This run uses the IHP SG13G2 PDK with a modified .lib file. The gates' delay, capacitance and power values were changed, so the results differ from those of the original IHP SG13G2. The other PDK files (.lef, .gds, wire RC) are unchanged.

[config.mk]
export PLATFORM = ihp-sg13g2
export DESIGN_NAME = pwm_capture_ip
export DESIGN_NICKNAME = d
export VERILOG_FILES = /design/src/rtl/pwm_capture_ip.sv
export SDC_FILE = /design/constraint.sdc
export NUM_CORES = 1
export LEC_CHECK = 0
export BUFFER_PORTS_ARGS = -buffer_cell sg13g2_buf_2
export CORE_MARGIN = 20
export CORE_UTILIZATION = 51
export CTS_BUF_LIST = sg13g2_buf_4 sg13g2_buf_8 sg13g2_buf_16
export CTS_CLUSTER_SIZE = 4
export DETAILED_ROUTE_END_ITERATION = 6
export LIB_FILES = /design/modified/sg13g2_stdcell_typ_1p20V_25C.lib
export PLACE_DENSITY = 0.73
export SLEW_MARGIN = 10
export SYNTH_ARGS = -nofsm -noshare
export SYNTH_HDL_FRONTEND = slang
export SYNTH_SLANG_ARGS = --single-unit
[constraint.sdc]
create_clock -name clk -period 7.4 [get_ports clk]
set_input_delay 0.74 -clock clk [delete_from_list [all_inputs] [get_ports clk]]
set_output_delay 0.74 -clock clk [all_outputs]
set_load 0.03 [all_outputs]
[src/rtl/pwm_capture_ip.sv]
// PWM input capture: measures period (rise to rise) and high time (rise to fall) in clk cycles.
// Optional glitch filter compiled in with `define PWM_CAPTURE_GLITCH_FILTER_EN.
module pwm_capture_ip #(
  parameter int          CNT_WIDTH      = 32,
  parameter int          SYNC_STAGES    = 2,
  parameter int unsigned TIMEOUT_CYCLES = 32'd1_000_000,
  parameter int          FILTER_LEN     = 3
) (
  input  logic                 clk,
  input  logic                 rst,
  input  logic                 enable,
  input  logic                 clear,
  input  logic                 pwm_in,
  output logic [CNT_WIDTH-1:0] period_cycles_o,
  output logic [CNT_WIDTH-1:0] high_cycles_o,
  output logic                 meas_valid,
  output logic                 timeout,
  output logic                 level_o,
  output logic                 locked
);

  localparam logic [CNT_WIDTH-1:0] TO_LIM = CNT_WIDTH'(TIMEOUT_CYCLES);
  localparam logic [CNT_WIDTH-1:0] ONE    = CNT_WIDTH'(1);

  if (SYNC_STAGES < 2 || FILTER_LEN < 2) begin : g_param_check
    $error("pwm_capture_ip: SYNC_STAGES and FILTER_LEN must be at least 2");
  end

  typedef enum logic [1:0] {IDLE, ARM, HIGH, LOW} state_t;

  // Stage p0: metastability synchronizer
  logic [SYNC_STAGES-1:0] sync_p0;

  always_ff @(posedge clk or posedge rst) begin
    if (rst) sync_p0 <= '0;
    else     sync_p0 <= {sync_p0[SYNC_STAGES-2:0], pwm_in};
  end

  // Stage p1: optional glitch filter producing the conditioned level
  logic lvl;

`ifdef PWM_CAPTURE_GLITCH_FILTER_EN
  localparam int FLT_W = $clog2(FILTER_LEN);
  logic [FLT_W-1:0] flt_cnt;

  always_ff @(posedge clk or posedge rst) begin
    if (rst) begin
      lvl     <= 1'b0;
      flt_cnt <= '0;
    end else if (sync_p0[SYNC_STAGES-1] == lvl) begin
      flt_cnt <= '0;
    end else if (flt_cnt == FLT_W'(FILTER_LEN - 1)) begin
      lvl     <= sync_p0[SYNC_STAGES-1];
      flt_cnt <= '0;
    end else begin
      flt_cnt <= flt_cnt + FLT_W'(1);
    end
  end
`else
  assign lvl = sync_p0[SYNC_STAGES-1];
`endif

  // Stage p2: edge detection
  logic lvl_d;
  logic rise;
  logic fall;

  always_ff @(posedge clk or posedge rst) begin
    if (rst) lvl_d <= 1'b0;
    else     lvl_d <= lvl;
  end

  assign rise    = lvl & ~lvl_d;
  assign fall    = ~lvl & lvl_d;
  assign level_o = lvl;

  // Stage p3: measurement FSM and registered results
  state_t               state, state_nxt;
  logic [CNT_WIDTH-1:0] cnt, cnt_nxt, cnt_inc;
  logic [CNT_WIDTH-1:0] high_lat, high_lat_nxt;
  logic [CNT_WIDTH-1:0] period_nxt, high_nxt;
  logic                 valid_nxt, timeout_nxt, locked_nxt;

  assign cnt_inc = cnt + ONE;

  always_ff @(posedge clk or posedge rst) begin
    if (rst) begin
      state           <= IDLE;
      cnt             <= '0;
      high_lat        <= '0;
      period_cycles_o <= '0;
      high_cycles_o   <= '0;
      meas_valid      <= 1'b0;
      timeout         <= 1'b0;
      locked          <= 1'b0;
    end else begin
      state           <= state_nxt;
      cnt             <= cnt_nxt;
      high_lat        <= high_lat_nxt;
      period_cycles_o <= period_nxt;
      high_cycles_o   <= high_nxt;
      meas_valid      <= valid_nxt;
      timeout         <= timeout_nxt;
      locked          <= locked_nxt;
    end
  end

  always_comb begin
    state_nxt    = state;
    cnt_nxt      = cnt;
    high_lat_nxt = high_lat;
    period_nxt   = period_cycles_o;
    high_nxt     = high_cycles_o;
    valid_nxt    = 1'b0;
    timeout_nxt  = 1'b0;
    locked_nxt   = locked;

    if (!enable) begin
      state_nxt    = IDLE;
      cnt_nxt      = '0;
      high_lat_nxt = '0;
      locked_nxt   = 1'b0;
      if (clear) begin
        period_nxt = '0;
        high_nxt   = '0;
      end
    end else if (clear) begin
      // clear outranks any edge seen this cycle, so no report can slip out
      state_nxt    = ARM;
      cnt_nxt      = '0;
      high_lat_nxt = '0;
      period_nxt   = '0;
      high_nxt     = '0;
      locked_nxt   = 1'b0;
    end else begin
      case (state)
        IDLE: begin
          cnt_nxt   = '0;
          state_nxt = ARM;
        end
        ARM: begin
          if (rise) begin
            cnt_nxt   = ONE;
            state_nxt = HIGH;
          end
        end
        HIGH: begin
          if (cnt == TO_LIM) begin
            timeout_nxt = 1'b1;
            locked_nxt  = 1'b0;
            cnt_nxt     = '0;
            state_nxt   = ARM;
          end else if (fall) begin
            high_lat_nxt = cnt;
            cnt_nxt      = cnt_inc;
            state_nxt    = LOW;
          end else begin
            cnt_nxt = cnt_inc;
          end
        end
        LOW: begin
          if (cnt == TO_LIM) begin
            timeout_nxt = 1'b1;
            locked_nxt  = 1'b0;
            cnt_nxt     = '0;
            state_nxt   = ARM;
          end else if (rise) begin
            period_nxt = cnt;
            high_nxt   = high_lat;
            valid_nxt  = 1'b1;
            locked_nxt = 1'b1;
            cnt_nxt    = ONE;
            state_nxt  = HIGH;
          end else begin
            cnt_nxt = cnt_inc;
          end
        end
        default: state_nxt = IDLE;
      endcase
    end
  end

endmodule

[ihp-sg13g2_excerpts/config.mk]
# Some lines of ihp-sg13g2/config.mk
# A value set with ?= is a default, which the design's own settings replace.
export DONT_USE_CELLS += \
sg13g2_lgcp_1 \
sg13g2_sighold \
sg13g2_slgcp_1 \
sg13g2_dfrbp_2
export IO_PLACER_V ?= Metal2
export IO_PLACER_H ?= Metal3
export CORE_MARGIN ?= 17.5
export PLACE_DENSITY ?= 0.65
export MIN_ROUTING_LAYER    ?= Metal2
export MAX_ROUTING_LAYER    ?= Metal5
[ihp-sg13g2_excerpts/tech.lef]
# Some lines of ihp-sg13g2/lef/sg13g2_tech.lef
LAYER Metal1
  TYPE ROUTING ;
  DIRECTION HORIZONTAL ;
  PITCH 0.42 ;
  WIDTH 0.16 ;
END Metal1
LAYER Metal2
  TYPE ROUTING ;
  DIRECTION VERTICAL ;
  PITCH 0.48 ;
  WIDTH 0.20 ;
END Metal2
LAYER Metal3
  TYPE ROUTING ;
  DIRECTION HORIZONTAL ;
  PITCH 0.42 ;
  WIDTH 0.20 ;
END Metal3
LAYER Metal4
  TYPE ROUTING ;
  DIRECTION VERTICAL ;
  PITCH 0.48 ;
  WIDTH 0.20 ;
END Metal4
LAYER Metal5
  TYPE ROUTING ;
  DIRECTION HORIZONTAL ;
  PITCH 0.42 ;
  WIDTH 0.20 ;
END Metal5
# Some lines of ihp-sg13g2/lef/sg13g2_stdcell.lef
SITE CoreSite
  CLASS CORE ;
  SIZE 0.48 BY 3.78 ;
END CoreSite
[ihp-sg13g2_excerpts/setRC.tcl]
# Some lines of ihp-sg13g2/setRC.tcl
# Resistance in kohm and capacitance in pF, per um of wire. Final timing uses extracted values instead.
set_layer_rc -layer Metal2 -resistance 2.53519E-03 -capacitance 1.69121E-04
set_layer_rc -layer Metal3 -resistance 1.54329E-03 -capacitance 1.82832E-04
set_layer_rc -layer Metal4 -resistance 6.31424E-04 -capacitance 1.66454E-04
set_layer_rc -layer Metal5 -resistance 6.84051E-04 -capacitance 8.57431E-05
set_wire_rc -signal -resistance 2.07259E-03 -capacitance 1.73072E-04
set_wire_rc -clock -resistance 2.48603E-03 -capacitance 1.44812E-04
[ihp-sg13g2_excerpts/modified/cells.lib]
/* Modified .lib (not the original IHP SG13G2 values) */
/* Excerpt of the modified library that the flow read. It holds, for a selection of cell families,
   the type with the most total area after synthesis of the first run. Some cells of the worst setup
   path after synthesis of the first run are included. Delay tables are given for some arcs of that
   path, cut to the rows and columns near its slews and loads. The other tables are samples, cut to
   their first index points. Other cells, attributes and tables are omitted. */
/* /design/modified/sg13g2_stdcell_typ_1p20V_25C.lib (modified) */
library (sg13g2_stdcell_typ_1p20V_25C) {
  delay_model : table_lookup;
  capacitive_load_unit (1,pf);
  leakage_power_unit : "1pW";
  time_unit : "1ns";
  voltage_unit : "1V";
  nom_voltage : 1.2;
  power_lut_template (POWER_7x7ds1) {
    variable_1 : input_transition_time;
    variable_2 : total_output_net_capacitance;
  }
  lu_table_template (TIMING_DELAY_7x7ds1) {
    variable_1 : input_net_transition;
    variable_2 : total_output_net_capacitance;
  }
  power_lut_template (passive_POWER_7x1ds1) {
    variable_1 : input_transition_time;
  }
  cell (sg13g2_a21oi_1) {
    area : 9.072;
    cell_leakage_power : 116.767;
    pin (Y) {
      direction : "output";
      function : "!((A1*A2)+B1)";
      timing () {
        related_pin : "A1";
        timing_sense : negative_unate;
        timing_type : combinational;
        cell_rise (TIMING_DELAY_7x7ds1) {
          index_1 ("0.0186, 0.0966, 0.174");
          index_2 ("0.001, 0.0234");
          values ( \
            "0.0417501, 0.159046", \
            "0.0646565, 0.187934", \
            "0.0771956, 0.212222" \
          );
        }
      }
    }
    pin (A1) {
      direction : "input";
      capacitance : 0.00310434;
    }
    pin (A2) {
      direction : "input";
      capacitance : 0.00314097;
    }
    pin (B1) {
      direction : "input";
      capacitance : 0.00296464;
    }
  }
  cell (sg13g2_and2_1) {
    area : 9.072;
    cell_leakage_power : 122.473;
    pin (X) {
      direction : "output";
      function : "(A*B)";
      timing () {
        related_pin : "A";
        timing_sense : positive_unate;
        timing_type : combinational;
        cell_rise (TIMING_DELAY_7x7ds1) {
          index_1 ("0.0186, 0.0966");
          index_2 ("0.001, 0.0234");
          values ( \
            "0.0709383, 0.144538", \
            "0.105381, 0.180022" \
          );
        }
      }
    }
    pin (A) {
      direction : "input";
      capacitance : 0.00312735;
    }
    pin (B) {
      direction : "input";
      capacitance : 0.00311943;
    }
  }
  cell (sg13g2_buf_2) {
    area : 9.072;
    cell_leakage_power : 125.266;
    pin (X) {
      direction : "output";
      function : "A";
      timing () {
        related_pin : "A";
        timing_sense : positive_unate;
        timing_type : combinational;
        cell_fall (TIMING_DELAY_7x7ds1) {
          index_1 ("0.0966, 0.174");
          index_2 ("0.001, 0.0468");
          values ( \
            "0.0963554, 0.158548", \
            "0.11997, 0.184048" \
          );
        }
      }
    }
    pin (A) {
      direction : "input";
      capacitance : 0.00295976;
    }
  }
  cell (sg13g2_dfrbpq_1) {
    area : 48.9888;
    cell_leakage_power : 357.361;
    pin (Q) {
      direction : "output";
      function : "IQ";
      timing () {
        related_pin : "CLK";
        timing_sense : non_unate;
        timing_type : rising_edge;
        cell_rise (TIMING_DELAY_7x7ds1) {
          index_1 ("0.0186, 0.0966");
          index_2 ("0.001, 0.0234, 0.039");
          values ( \
            "0.117234, 0.166167, 0.198654", \
            "0.145412, 0.194776, 0.227351" \
          );
        }
      }
    }
    pin (CLK) {
      direction : "input";
      capacitance : 0.00324053;
      internal_power () {
        rise_power (passive_POWER_7x1ds1) {
          index_1 ("0.0186, 0.0966, 0.174");
          values ( \
            "0.00950025, 0.00916803, 0.00919073" \
          );
        }
      }
    }
    pin (D) {
      direction : "input";
      capacitance : 0.00166096;
    }
    pin (RESET_B) {
      direction : "input";
      capacitance : 0.00595139;
    }
    ff (IQ,IQN) {
      clear : "RESET_B'";
      clocked_on : "CLK";
      next_state : "D";
    }
  }
  cell (sg13g2_inv_1) {
    area : 5.4432;
    cell_leakage_power : 43.4722;
    pin (Y) {
      direction : "output";
      function : "!(A)";
      timing () {
        related_pin : "A";
        timing_sense : negative_unate;
        timing_type : combinational;
        cell_rise (TIMING_DELAY_7x7ds1) {
          index_1 ("0.0186, 0.0966, 0.174");
          index_2 ("0.001, 0.0234, 0.039");
          values ( \
            "0.0178913, 0.0738603, 0.111479", \
            "0.0346551, 0.11082, 0.149938", \
            "0.0430296, 0.140096, 0.183776" \
          );
        }
      }
    }
    pin (A) {
      direction : "input";
      capacitance : 0.0030395;
    }
  }
  cell (sg13g2_mux2_1) {
    area : 18.144;
    cell_leakage_power : 197.071;
    pin (X) {
      direction : "output";
      function : "(!S*A0)+(S*A1)";
      timing () {
        related_pin : "A1";
        timing_sense : positive_unate;
        timing_type : combinational;
        cell_rise (TIMING_DELAY_7x7ds1) {
          index_1 ("0.0186, 0.0966");
          index_2 ("0.001, 0.0234");
          values ( \
            "0.0754567, 0.150126", \
            "0.109018, 0.185355" \
          );
        }
      }
    }
    pin (A0) {
      direction : "input";
      capacitance : 0.00419863;
    }
    pin (A1) {
      direction : "input";
      capacitance : 0.00435576;
    }
    pin (S) {
      direction : "input";
      capacitance : 0.00762597;
    }
  }
  cell (sg13g2_nand2b_1) {
    area : 9.072;
    pin (Y) {
      direction : "output";
      function : "!(!A_N*B)";
      timing () {
        related_pin : "A_N";
        timing_sense : positive_unate;
        timing_type : combinational;
        cell_fall (TIMING_DELAY_7x7ds1) {
          index_1 ("0.0186, 0.0966");
          index_2 ("0.001, 0.0234");
          values ( \
            "0.0576383, 0.145991", \
            "0.0872695, 0.176168" \
          );
        }
      }
    }
    pin (A_N) {
      direction : "input";
      capacitance : 0.00248882;
    }
    pin (B) {
      direction : "input";
      capacitance : 0.00335816;
    }
  }
  cell (sg13g2_nand3_1) {
    area : 9.072;
    cell_leakage_power : 88.9285;
    pin (Y) {
      direction : "output";
      function : "!(A*B*C)";
      internal_power () {
        related_pin : "C";
        rise_power (POWER_7x7ds1) {
          index_1 ("0.0186, 0.0966");
          index_2 ("0.001, 0.0234, 0.039");
          values ( \
            "0.00160658, 0.00161472, 0.00158766", \
            "0.00146154, 0.00154183, 0.00153787" \
          );
        }
      }
    }
    pin (A) {
      direction : "input";
      capacitance : 0.00319654;
    }
    pin (B) {
      direction : "input";
      capacitance : 0.00334053;
    }
    pin (C) {
      direction : "input";
      capacitance : 0.00330688;
    }
  }
  cell (sg13g2_nor2_1) {
    area : 7.2576;
    cell_leakage_power : 61.3634;
    pin (Y) {
      direction : "output";
      function : "!(A+B)";
      timing () {
        related_pin : "B";
        timing_sense : negative_unate;
        timing_type : combinational;
        cell_rise (TIMING_DELAY_7x7ds1) {
          index_1 ("0.0186, 0.0966, 0.174");
          index_2 ("0.001, 0.0234");
          values ( \
            "0.0301271, 0.142701", \
            "0.0495706, 0.17271", \
            "0.0600731, 0.200982" \
          );
        }
      }
    }
    pin (A) {
      direction : "input";
      capacitance : 0.00462183;
    }
    pin (B) {
      direction : "input";
      capacitance : 0.00443697;
    }
  }
  cell (sg13g2_nor2_2) {
    area : 10.8864;
    pin (Y) {
      direction : "output";
      function : "!(A+B)";
      timing () {
        related_pin : "A";
        timing_sense : negative_unate;
        timing_type : combinational;
        cell_fall (TIMING_DELAY_7x7ds1) {
          index_1 ("0.174, 0.3294, 0.6408");
          index_2 ("0.001, 0.0234, 0.039");
          values ( \
            "0.0536256, 0.10182, 0.125021", \
            "0.069823, 0.136457, 0.167226", \
            "0.0915968, 0.185733, 0.229208" \
          );
        }
      }
    }
    pin (A) {
      direction : "input";
      capacitance : 0.00882105;
    }
    pin (B) {
      direction : "input";
      capacitance : 0.00851857;
    }
  }
  cell (sg13g2_nor4_2) {
    area : 21.7728;
    pin (Y) {
      direction : "output";
      function : "!(A+B+C+D)";
      timing () {
        related_pin : "D";
        timing_sense : negative_unate;
        timing_type : combinational;
        cell_rise (TIMING_DELAY_7x7ds1) {
          index_1 ("0.0186, 0.0966, 0.174");
          index_2 ("0.001, 0.0468");
          values ( \
            "0.052926, 0.288927", \
            "0.0735566, 0.310701", \
            "0.0887485, 0.333911" \
          );
        }
      }
    }
    pin (A) {
      direction : "input";
      capacitance : 0.0087535;
    }
    pin (B) {
      direction : "input";
      capacitance : 0.00869008;
    }
    pin (C) {
      direction : "input";
      capacitance : 0.00862153;
    }
    pin (D) {
      direction : "input";
      capacitance : 0.00841163;
    }
  }
  cell (sg13g2_o21ai_1) {
    area : 9.072;
    cell_leakage_power : 150.702;
    pin (Y) {
      direction : "output";
      function : "!((A1+A2)*B1)";
      timing () {
        related_pin : "A1";
        timing_sense : negative_unate;
        timing_type : combinational;
        cell_rise (TIMING_DELAY_7x7ds1) {
          index_1 ("0.0186, 0.0966, 0.174");
          index_2 ("0.001, 0.0234, 0.039");
          values ( \
            "0.043447, 0.145358, 0.21514", \
            "0.0619764, 0.166421, 0.236387", \
            "0.0740246, 0.184447, 0.254669" \
          );
        }
      }
      internal_power () {
        related_pin : "B1";
        rise_power (POWER_7x7ds1) {
          index_1 ("0.0186, 0.0966");
          index_2 ("0.001, 0.0234");
          values ( \
            "0.0012946, 0.00168719", \
            "0.00117737, 0.00150676" \
          );
        }
      }
    }
    pin (A1) {
      direction : "input";
      capacitance : 0.00380985;
    }
    pin (A2) {
      direction : "input";
      capacitance : 0.00377488;
    }
    pin (B1) {
      direction : "input";
      capacitance : 0.00362688;
    }
  }
  cell (sg13g2_or3_1) {
    area : 12.7008;
    cell_leakage_power : 120.704;
    pin (X) {
      direction : "output";
      function : "(A+B+C)";
      timing () {
        related_pin : "A";
        timing_sense : positive_unate;
        timing_type : combinational;
        cell_rise (TIMING_DELAY_7x7ds1) {
          index_1 ("0.0186, 0.0966, 0.174");
          index_2 ("0.001, 0.0234, 0.039");
          values ( \
            "0.0438984, 0.089894, 0.119617", \
            "0.0717006, 0.117964, 0.14766", \
            "0.0906025, 0.137609, 0.167279" \
          );
        }
      }
    }
    pin (A) {
      direction : "input";
      capacitance : 0.00300931;
    }
    pin (B) {
      direction : "input";
      capacitance : 0.00293205;
    }
    pin (C) {
      direction : "input";
      capacitance : 0.00278757;
    }
  }
  cell (sg13g2_xnor2_1) {
    area : 14.5152;
    cell_leakage_power : 159.709;
    pin (Y) {
      direction : "output";
      function : "!(A^B)";
      timing () {
        related_pin : "A";
        timing_sense : non_unate;
        timing_type : combinational;
        cell_rise (TIMING_DELAY_7x7ds1) {
          index_1 ("0.0186, 0.0966, 0.174");
          index_2 ("0.001, 0.0234, 0.039");
          values ( \
            "0.0582038, 0.199464, 0.295691", \
            "0.0876734, 0.233884, 0.330501", \
            "0.105981, 0.263613, 0.361064" \
          );
        }
      }
    }
    pin (A) {
      direction : "input";
      capacitance : 0.00803916;
    }
    pin (B) {
      direction : "input";
      capacitance : 0.00727628;
    }
  }
}
# results with the modified .lib
Word level (Yosys, flattened, before mapping):

Cells that the tools add are included.

* logic and storage cells: 81
* input port bits: 5
* bits in registers: 136
* output and inout port bits: 68

* mux-type cells: 45
* add/sub/neg operators: 1
* equality and inequality tests: 13
* bitwise gates (word level): 4
* reduce and logical (&&, ||, !) cells: 8

Operators with widths (count)
* $mux 32: 22
* $pmux 32 s4: 1
* $add 32x1->32 const B: 1
* $eq 32x20->1 const B: 1
* $mux 1: 14
* $mux 2: 6
* $ne 5x5->1 const B: 2
* $ne 4x4->1 const B: 2
* $pmux 2 s4: 1
* $ne 3x1->1 const B: 2
* $reduce_and 3->1: 2
* $reduce_bool 2->1: 3
* $eq 2x2->1 const B: 2
* $ne 4x1->1 const B: 1
* $reduce_and 4->1: 1
* $ne 3x3->1 const B: 1
* $and 1x1->1: 2
* $eq 2x1->1 const B: 1
* $logic_not 2->1: 1
* $ne 2x2->1 const B: 1
* $not 1->1: 2
* $pmux 1 s2: 1
* $reduce_or 2->1: 1

Depth between registers and ports, before layout:

Gate-level depths: netlist of the first run.

* depth after elaboration: 7
* depth in mapped cells: 9
* depth with buffers taken out: 5

Worst setup path before layout of the first run:

Ideal clock, no wire load.

* path type: input to register
* from: input clear
* to: register cnt[25]
* setup time: 89 ps
* arrival time: 1534 ps
* slack: 5778 ps
* stages: 6
* path buffers: 1
* data required time: 7311 ps
* cell sequence: nand2b_1 -> nor4_2 -> nor2_2 -> buf_2 -> nor2_1 -> mux2_1

* cells in the longest elaborated chain, start to end: 2
* elaborated cells on any way between the ends: 3
* classes of those cells: 1 x eq/ne; 2 x mux

Ends and longest elaborated chain
* start: declaration: line 12 `input logic clear,`
* $mux 32: line 127 `end else if (clear) begin`
* $mux 32: line 118 `if (!enable) begin`
* end signal: assignment: line 98 `cnt <= cnt_nxt;`
* end: declaration: line 79 `logic [CNT_WIDTH-1:0] cnt, cnt_nxt, cnt_inc;`

Parallel ways exist; a longest one is shown, timed or not.
A chain may end at the register's enable or synchronous reset.

Worst setup path after layout of the first run:

* from: register sync_p0[1]
* to: register high_cycles_o[22]

* cells in the longest elaborated chain, start to end: 3

Ends and longest elaborated chain
* start: declaration: line 32 `logic [SYNC_STAGES-1:0] sync_p0;`
* start signal: assignment: line 36 `else sync_p0 <= {sync_p0[SYNC_STAGES-2:0], pwm_in};`
* $and 1x1->1: line 73 `assign rise = lvl & ~lvl_d;`
* $reduce_bool 2->1 (no source line)
* $reduce_and 4->1 (no source line)
* end signal: assignment: line 101 `high_cycles_o <= high_nxt;`
* end: declaration: line 15 `output logic [CNT_WIDTH-1:0] high_cycles_o,`

No other way between the ends.

The excerpt's cells in the synthesized netlist of the first run:

Instances and area
* dfrbpq_1: count 136, total area 6662.5 um2
* o21ai_1: count 115, total area 1043.3 um2
* nand3_1: count 78, total area 707.6 um2
* inv_1: count 72, total area 391.9 um2
* buf_2: count 28, total area 254.0 um2
* nor2_1: count 26, total area 188.7 um2
* mux2_1: count 8, total area 145.2 um2
* a21oi_1: count 10, total area 90.7 um2
* xnor2_1: count 5, total area 72.6 um2
* nor4_2: count 3, total area 65.3 um2
* and2_1: count 7, total area 63.5 um2
* nand2b_1: count 4, total area 36.3 um2
* or3_1: count 2, total area 25.4 um2
* nor2_2: count 1, total area 10.9 um2
* types not in the excerpt (21): count 201, total area 2140.9 um2
* all cells: count 696, total area 11898.8 um2

Cell delays on the worst setup path before layout of the first run:

Ideal clock, no wire load.

* path type: input to register
* arrival at the input port: 0.7400 ns

Arcs
* nand2b_1: timing arc A_N -> Y, edge in and out fall -> fall, input slew 0.0000 ns, output load 0.0110 pF, cell delay 0.0900 ns, arrival at the output 0.8300 ns
* nor4_2: timing arc D -> Y, edge in and out fall -> rise, input slew 0.0704 ns, output load 0.0339 pF, cell delay 0.2367 ns, arrival at the output 1.0668 ns
* nor2_2: timing arc A -> Y, edge in and out rise -> fall, input slew 0.2890 ns, output load 0.0375 pF, cell delay 0.1536 ns, arrival at the output 1.2203 ns
* buf_2: timing arc A -> X, edge in and out fall -> fall, input slew 0.1072 ns, output load 0.0428 pF, cell delay 0.1566 ns, arrival at the output 1.3770 ns
* nor2_1: timing arc B -> Y, edge in and out fall -> rise, input slew 0.0765 ns, output load 0.0044 pF, cell delay 0.0630 ns, arrival at the output 1.4399 ns
* mux2_1: timing arc A1 -> X, edge in and out rise -> rise, input slew 0.0557 ns, output load 0.0016 pF, cell delay 0.0936 ns, arrival at the output 1.5335 ns

* arrival time: 1.5335 ns
* data required time: 7.3111 ns
* slack: 5.7775 ns

# results with the modified .lib
==> flow_metrics.tcl, run 1 <==
set metrics [dict create \
    die_area_mm2 0.0372 \
    synthTopCellsByArea "dfrbpq_1 (56%), o21ai_1 (8.8%), nand3_1 (5.9%)" \
    syn-instance-count 696 \
    leakagePower_uw 0.508 \
    slowest_delay_ns 0.21 \
    fmax_mhz 572 \
    io_buffers 72 \
    synth.net_count 701 \
    cts_root_buf "buf_8" \
    end_kind "flop" \
    hold_class "reg2reg" \
    ys.warnings.count 1 \
    final_nets 838 \
    grt_overflow 0 \
    fin_tns_setup_ns 0 \
    grt_pass1_wl_um 35400 \
    cts_sinks 136 \
    final_antenna_net_count 0 \
    violations "max-fanout violations" \
    status "finished, violations left" \
    core_mm2 0.0224 \
    drc 0 \
    cap_violations 0 \
    grt_max_degree 17 \
    cts_tree "done" \
    layout-drive-gt1-share_pct 15.5 \
    swShare_pct 19.4 \
    fp.dieW_um 193 \
    wl_per_cell_um 26.0 \
    synth.top_cell.area_share_pct 56.0 \
    rows 39 \
    cts.clk_slew.worst_paths_ns 0.02 \
    finalClockSkew_ns 0.0190 \
    ys_seq_elements 136 \
    arrival_ns 2.05 \
    num-fill-cells 1161 \
    post-route-util_pct 61.8 \
    antenna_found_initial 0 \
    ys_types 35 \
    finish.instance_area_mm2 0.0139 \
    detailed_place_hpwl_um 16300 \
    h-tree-depth 5 \
    taps 0 \
    tightestPinTransition_ns 0.385 \
    cts_resized 0 \
    crit_type "reg2reg" \
    multi_input_area_mm2 0.00396 \
    area.sequential_mm2 0.00666 \
    clk_latency_ns 0.39 \
    cts_max_path_buffers 3 \
    synth.largest_area_cell "dfrbpq_1" \
    worstPathRequired_ns 7.70 \
    p_per_area_mw_per_mm2 117 \
    io_pins 73 \
    combinationalPowerShare_pct 1.9 \
    critPathSlowestCell "buf_1" \
    maxSlewHeadroom_pct 84.6 \
    yosysMostFrequentCell "dfrbpq_1" \
    timing.final.crit_share_pct 23.6 \
    chipHeight_um 193 \
    syn_area_per_cell_um2 17.1 \
    area_growth_syn_to_layout_pct 16.5 \
    post-cts-setup-buffer-count 0 \
    hold_viol 0 \
    start_util_pct 53.0 \
    worstSetupStartpointType "flop" \
    track_usage_pct 8.17 \
    drv_fanout 1 \
    fin_crit_ns 1.75 \
    ys_seq_area_share_pct 56.0 \
    setup_viol 0 \
    path_max_fanout 8 \
    drtIter0Drc 311 \
    postPlaceCellArea_mm2 0.0123 \
    cts_buffers 49 \
    synth_area_mm2 0.0119 \
    grt_pass1_vias 5379 \
    path_common_cell "buf_1" \
    drv_slew 0 \
    hold_buffers 0 \
    intPower_uw 1310 \
    num_vias 5339 \
    synth_ff_type "dfrbpq_1" \
    grt_setup_unrepaired "no" \
    switchingPower_uw 314 \
    antenna_cells 0 \
    power.share.sequential_pct 52.9 \
    power.share.clock_pct 45.2 \
    dr.pass1.iters 4 \
    path_cells "nor2b_1 > and2_1 > and3_1 > a21o_1 > buf_1 > buf_1 > buf_1 > buf_1 > o21ai_1" \
    synthTopCellsByCount "dfrbpq_1 (136), o21ai_1 (115), nand3_1 (78), inv_1 (72), nand2_1 (53)" \
    irDropWorstVdd_mv 1.32 \
    gp_congestion 0.499 \
    wirelength_um 21800 \
    vias_per_cell 6.36 \
]
## placed cells by master, fill, tap and decap left out, types with 2 or more instances in the layout
cell	Yosys	final
nand3b_1	2	2
nand3_1	78	78
or2_1	2	2
a21oi_1	10	10
o21ai_1	115	115
nor4_1	10	10
nand2_1	53	53
a21o_1	6	6
nor2_1	26	26
buf_8	8	33
nor3_1	9	9
and3_2	2	2
and4_1	4	4
a22oi_1	2	2
or3_1	2	2
inv_1	72	80
buf_16	1	16
buf_1	22	89
nand2b_1	4	4
buf_2	28	72
xnor2_1	5	5
xor2_1	5	5
nor2b_1	12	12
dfrbpq_1	136	136
and3_1	3	3
mux2_1	8	8
nor4_2	3	3
and2_1	7	7
nand4_1	40	40
## cell families after synthesis
| family | share of synthesized area (%) |
|---|---|
| buffers and inverters | 10.7 |
| muxes | 1.22 |
| DFF | 56.0 |
| and+or+nand+nor | 20.4 |
| AOI/OAI and AO/OA | 10.5 |
| xor gates and xnor gates | 1.22 |
## registers in the layout, summed over array words and instances (netlist names)
name and count:
cnt 32, meas_valid 1, sync_p0 2, high_lat 32
locked 1, timeout 1, period_cycles_o 32, high_cycles_o 32
state 2, lvl_d 1
## path summary, 6_finish.rpt
| path | start | cells after the start | slack, ns | to |
|---|---|---|---|---|
| setup / recovery | sync_p0[1] | 9 | 5.65 | high_cycles_o[22] |
| hold / removal | sync_p0[0] | 0 | 0.14 | sync_p0[1] |
| setup reg to reg | sync_p0[1] | 9 | 5.65 | high_cycles_o[22] |
| hold reg to reg | sync_p0[0] | 0 | 0.14 | sync_p0[1] |
| max in group asynchronous | rst | 6 | 5.74 | high_lat[4] |
| min in group asynchronous | rst | 2 | 0.61 | period_cycles_o[24] |
## worst max-delay path, delay by kind of cell, from the launching register on
family / cells / cell delay [ns]
buf+inv: 4 / 0.76
simple gates: 3 / 0.53
compound gates: 2 / 0.23
flops: 1 / 0.16
## layout make-up
cell class                      instances  area share [%]
Clock buffer                           49            10.8
Clock inverter                          8           0.314
Inverter                               72            2.83
Multi-Input combinational cell        413            28.6
Sequential cell                       136            48.1
Timing Repair Buffer                  161            9.37
## layer usage
metal	GRT usage (%)	vias to the layer above	wire (um)
Metal1	-	2751	-
Metal2	19.9	2475	11000
Metal5	0	-	0
Metal3	13.5	113	10200
Metal4	0.0485	0	644
## power by group through the flow
stage	registers, uW	logic [uW]	clock network, uW
after floorplan	870	21.8	0
after global placement	865	29.0	0
after detailed placement	865	29.9	0
after CTS	858	30.2	743
after global routing	858	33.5	777
final	858	30.1	733
## per-stage QoR
stage / power [uW] / worst slack, ns / cells / hold WS [ns]
after floorplan: 892 / 4.24 / 696 / 0.137
after global placement: 894 / 5.37 / 782 / 0.139
after detailed placement: 895 / 5.28 / 782 / 0.139
after CTS: 1630 / 5.67 / 839 / 0.144
after global routing: 1670 / 5.51 / 839 / 0.148
final: 1620 / 5.65 / 839 / 0.144
Power figures use the tool's default switching activity.
==> run 2, diff against run 1 <==
==> constraint.sdc (replaced) <==
create_clock -name clk -period 1.75 [get_ports clk]
set_input_delay 0.175 -clock clk [delete_from_list [all_inputs] [get_ports clk]]
set_output_delay 0.175 -clock clk [all_outputs]
set_load 0.03 [all_outputs]
# results with the modified .lib
==> run 2 against run 1 <==
- the flow still finishes with violations (max-fanout violations)
- clock power grew to 4.3 times the previous value
- clock skew shrank 0.0064 ns
- sequential power grew to 4.2 times the previous value
- critical endpoint is now high_lat[24]
- largest power group unchanged
==> flow_metrics.tcl, run 2 (synthesis results as in run 1) <==
set metrics [dict create \
    drv_fanout 1 \
    layout-drive-gt1-share_pct 15.6 \
    grt_setup_unrepaired "no" \
    cts_tree "done" \
    mostFrequentLayoutCells "dfrbpq_1 (136), o21ai_1 (115), buf_1 (104)" \
    wl_per_cell_um 25.9 \
    cts_max_path_buffers 3 \
    fin_tns_setup_ns 0 \
    multi_input_area_mm2 0.00396 \
    fin_crit_ns 1.49 \
    maxSlewHeadroom_pct 84.9 \
    track_usage_pct 8.34 \
    r2r_end "cnt[29]" \
    path_buf_inv 7 \
    chipHeight_um 193 \
    area.sequential_mm2 0.00666 \
    arrival_ns 1.78 \
    hold_class "in2async" \
    hold_viol 0 \
    cap_violations 0 \
    wirelength_um 22300 \
    tightestPinTransition_ns 0.380 \
    grt_max_degree 17 \
    post-route-util_pct 62.7 \
    worstPathRequired_ns 2.03 \
    reg2reg_depth 6 \
    io_buffers 72 \
    grt_pass1_vias 5601 \
    gp_congestion 0.502 \
    num_vias 5367 \
    irDropWorstVdd_mv 10.1 \
    crit_type "in2reg" \
    violations "max-fanout violations" \
    clk_latency_ns 0.38 \
    critPathSlowestCell "dlygate4sd3_1" \
    grt_pass1_wl_um 36000 \
    vias_per_cell 6.24 \
    drc 0 \
    taps 0 \
    timing.final.crit_share_pct 85.3 \
    r2r_slack_ns 0.27 \
    holdWs_ns 0.0323 \
    detailed_place_hpwl_um 16700 \
    critPathTopFamily "buffers and inverters" \
    die_area_mm2 0.0372 \
    cts.clk_slew.worst_paths_ns 0.03 \
    final_antenna_net_count 0 \
    grt_overflow 0 \
    antenna_cells 0 \
    r2r-start "cnt[7]" \
    path_max_fanout 8 \
    cts_buffers 49 \
    area_growth_syn_to_layout_pct 18.1 \
    final_nets 859 \
    antenna_found_initial 0 \
    cts_root_buf "buf_8" \
    slowest_delay_ns 0.34 \
    p_per_area_mw_per_mm2 490 \
    start_util_pct 53.0 \
    end_kind "flop" \
    startpoint "enable" \
    leakagePower_uw 0.505 \
    fmax_mhz 670 \
    io_pins 73 \
    cts_sinks 136 \
    finalClockSkew_ns 0.0126 \
    status "finished, violations left" \
    drtIter0Drc 323 \
    h-tree-depth 5 \
    worstSetupStartpointType "input port" \
    drv_slew 0 \
    final_common_cell "dfrbpq_1" \
    fp.dieW_um 193 \
    core_mm2 0.0224 \
    dr.pass1.iters 4 \
    rows 39 \
    setup_viol 0 \
    num-fill-cells 1109 \
    path_cells "dlygate4sd3_1 > buf_2 > nor2b_1 > buf_2 > buf_2 > buf_1 > buf_1 > buf_1 > nand4_1 > o21ai_1" \
]
run 2: cell types whose count changed in the layout (fill, tap and decap cells not counted), sizes merged:
cell         delta
dlygate4sd3     +3
buf            +18
run 2: metal layers:
| metal | GRT usage [%] | vias to the layer above | wire length, um |
|---|---|---|---|
| Metal1 | - | 2798 | - |
| Metal2 | 20.4 | 2452 | 11400 |
| Metal3 | 13.7 | 117 | 10300 |
| Metal4 | 0 | 0 | 606 |
| Metal5 | 0 | - | 0 |
run 2: layout make-up:
cell class | count | area share [%]
Multi-Input combinational cell | 413 | 28.2
Sequential cell | 136 | 47.4
Timing Repair Buffer | 182 | 10.6
Inverter | 72 | 2.80
Clock buffer | 49 | 10.7
Clock inverter | 8 | 0.310
run 2: how the worst max path moves through the flow:
stage / to / depth (start not counted)
floorplan: cnt[0] / 1
global placement: high_lat[24] / 9
detailed placement: high_lat[24] / 9
CTS: cnt[29] / 6
global route: cnt[29] / 7
finish: high_lat[24] / 10
run 2: through the flow:
step / instance area (um^2) / worst slack (ns) / total power (uW) / instances
global placement: 12500 / 0.301 / 3790 / 800
detailed placement: 12500 / 0.259 / 3790 / 800
finish: 14100 / 0.257 / 6880 / 860
CTS: 14000 / 0.285 / 6910 / 859
floorplan: 11900 / 0.269 / 3760 / 696
global route: 14100 / 0.167 / 7090 / 860
run 2: what timing repair did:
item                      4_1_cts  5_1_grt
hold buffers                    2        1
gates resized for setup         0        0
setup buffers                   0        0
hold endpoints to repair        3        1
run 2: power breakdown:
group / switching [uW] / internal [uW]
clock: 1240 / 1880
sequential: 5.46 / 3620
combinational: 109 / 25.8
==> run 3, diff against run 2 <==
--- a/config.mk
+++ b/config.mk
@@ -11,6 +11,7 @@
 export CTS_BUF_LIST = sg13g2_buf_4 sg13g2_buf_8 sg13g2_buf_16
 export CTS_CLUSTER_SIZE = 4
 export DETAILED_ROUTE_END_ITERATION = 6
+export GPL_TIMING_DRIVEN = 0
 export LIB_FILES = /design/modified/sg13g2_stdcell_typ_1p20V_25C.lib
 export PLACE_DENSITY = 0.73
 export SLEW_MARGIN = 10
# results with the modified .lib
==> run 3 against run 2 <==
- the flow still finishes with violations (max-fanout violations)
- global-route usage up 0.93 points
- via count up 5.3%
- register-to-register slack worse by 0.19 ns
- non-clock buffer count up 42
- design area up 4.7%
- combinational power up 13%
- hold slack better by 0.11 ns
- die area unchanged
- clock power about the same
- flip-flop and latch count unchanged
- critical path depth down 1
- power up 0.52%
- highest routed layer unchanged
==> flow_metrics.tcl, run 3 (synthesis results as in run 1) <==
set metrics [dict create \
    status "finished, violations left" \
    violations "max-fanout violations" \
    drv_fanout 1 \
    slowest_delay_ns 0.39 \
    cts_root_buf "buf_8" \
    start_util_pct 53.0 \
    taps 0 \
    holdWs_ns 0.143 \
    antenna_found_initial 0 \
    chipHeight_um 193 \
    instances_no_fill 902 \
    antenna_cells 0 \
    end_kind "flop" \
    grt_setup_unrepaired "no" \
    fin_crit_ns 1.67 \
    setup_viol 0 \
    core_mm2 0.0224 \
    drv_slew 0 \
    cts_buffers 49 \
    cts_sinks 136 \
    finish.instance_area_mm2 0.0147 \
    final_nets 901 \
    gp_congestion 0.497 \
    area_growth_syn_to_layout_pct 23.7 \
    wirelength_um 25100 \
    tightestPinTransition_ns 0.418 \
    cts_tree "done" \
    timing.final.crit_share_pct 95.7 \
    final_antenna_net_count 0 \
    rows 39 \
    worstSetupStartpointType "flop" \
    path_common_cell "buf_1" \
    layout-drive-gt1-share_pct 21.4 \
    dp_cells 842 \
    track_usage_pct 9.27 \
    path_cells "buf_4 > buf_1 > nor4_2 > nor2_2 > buf_1 > buf_2 > buf_1 > nor2_1 > mux2_1" \
    drc 0 \
    postPlaceCellArea_mm2 0.0131 \
    drtIter0Drc 369 \
    die_area_mm2 0.0372 \
    maxSlewHeadroom_pct 83.3 \
    io_buffers 72 \
    num-fill-cells 1073 \
    clk_latency_ns 0.39 \
    fin_tns_setup_ns 0 \
    post-cts-setup-buffer-count 0 \
    cap_violations 0 \
    p_per_area_mw_per_mm2 470 \
    hold_viol 0 \
    crit_type "reg2reg" \
    fp.dieW_um 193 \
    grt_pass1_vias 5764 \
    arrival_ns 1.97 \
    final_common_cell "dfrbpq_1" \
    hold_class "reg2reg" \
    cts_max_path_buffers 3 \
    detailed_place_hpwl_um 18700 \
    post-route-util_pct 65.6 \
    cts.clk_slew.worst_paths_ns 0.02 \
    vias_per_cell 6.27 \
    fmax_mhz 597 \
    mostFrequentLayoutCells "dfrbpq_1 (136), o21ai_1 (115), buf_2 (108)" \
    dr.pass1.iters 5 \
    critPathSlowestCell "nor4_2" \
    path_max_fanout 8 \
    h-tree-depth 5 \
    grt_overflow 0 \
    leakagePower_uw 0.483 \
    worstPathRequired_ns 2.04 \
    path_buf_inv 5 \
    io_pins 73 \
    grt_pass1_wl_um 39400 \
    grt_max_degree 17 \
    wl_per_cell_um 27.8 \
    finalClockSkew_ns 0.0148 \
    num_vias 5653 \
    critPathTopFamily "buffers and inverters" \
    irDropWorstVdd_mv 6.52 \
]
[run 3: changes by cell type in the layout (fill, tap and decap cells not counted), sizes merged]
cell / change
buf: +42
[run 3: per-stage QoR]
| stage | setup slack, ns | power [uW] |
|---|---|---|
| floorplan | 0.269 | 3760 |
| global placement | -0.162 | 3790 |
| detailed placement | -0.104 | 3810 |
| CTS | 0.0183 | 6940 |
| global route | 0.0118 | 7110 |
| finish | 0.0755 | 6920 |
[run 3: repair_timing]
item	CTS	global route
setup endpoints to repair	50	42
resized for setup	3	6
hold endpoints to repair	3	0
hold buffers	3	0
[run 3: layout make-up]
type | instances | area [um^2] | share of cell area (%)
Buffer | 75 | 880 | 5.98
Inverter | 72 | 394 | 2.68
Multi-Input combinational cell | 413 | 3980 | 27.0
Clock buffer | 49 | 1500 | 10.2
Clock inverter | 8 | 43.5 | 0.296
Timing Repair Buffer | 149 | 1250 | 8.52
Sequential cell | 136 | 6660 | 45.3
[run 3: worst reg2reg max path: cells and delay by family, from the launching register on]
kind,cells,stage delay [ns]
buf+inv,5,0.73
flops,1,0.13
mux,1,0.12
simple gates,3,0.61
[run 3: routing by layer]
layer | part of all wire [%] | wire length (um) | up-vias | GRT usage, %
Metal5 | 0 | 0 | - | 0
Metal4 | 3.8 | 954 | 0 | 0.327
Metal3 | 44 | 11100 | 144 | 14.4
Metal2 | 52 | 13100 | 2614 | 23.3
Metal1 | - | - | 2895 | -
[run 3: final timing paths]
check | to | slack, ns | cells past startpoint | startpoint
max in group asynchronous | high_cycles_o[26] | 0.76 | 6 | rst
min | sync_p0[1] | 0.14 | 0 | sync_p0[0]
min in group asynchronous | period_cycles_o[30] | 0.38 | 4 | rst
min reg2reg | sync_p0[1] | 0.14 | 0 | sync_p0[0]
max reg2reg | cnt[26] | 0.08 | 9 | state[1]
max | cnt[26] | 0.08 | 9 | state[1]
[run 3: power by group]
group / total [uW] / internal (uW) / switching (uW)
Clock: 3140 / 1880 / 1250
Sequential: 3630 / 3620 / 5.64
Combinational: 153 / 32.3 / 121
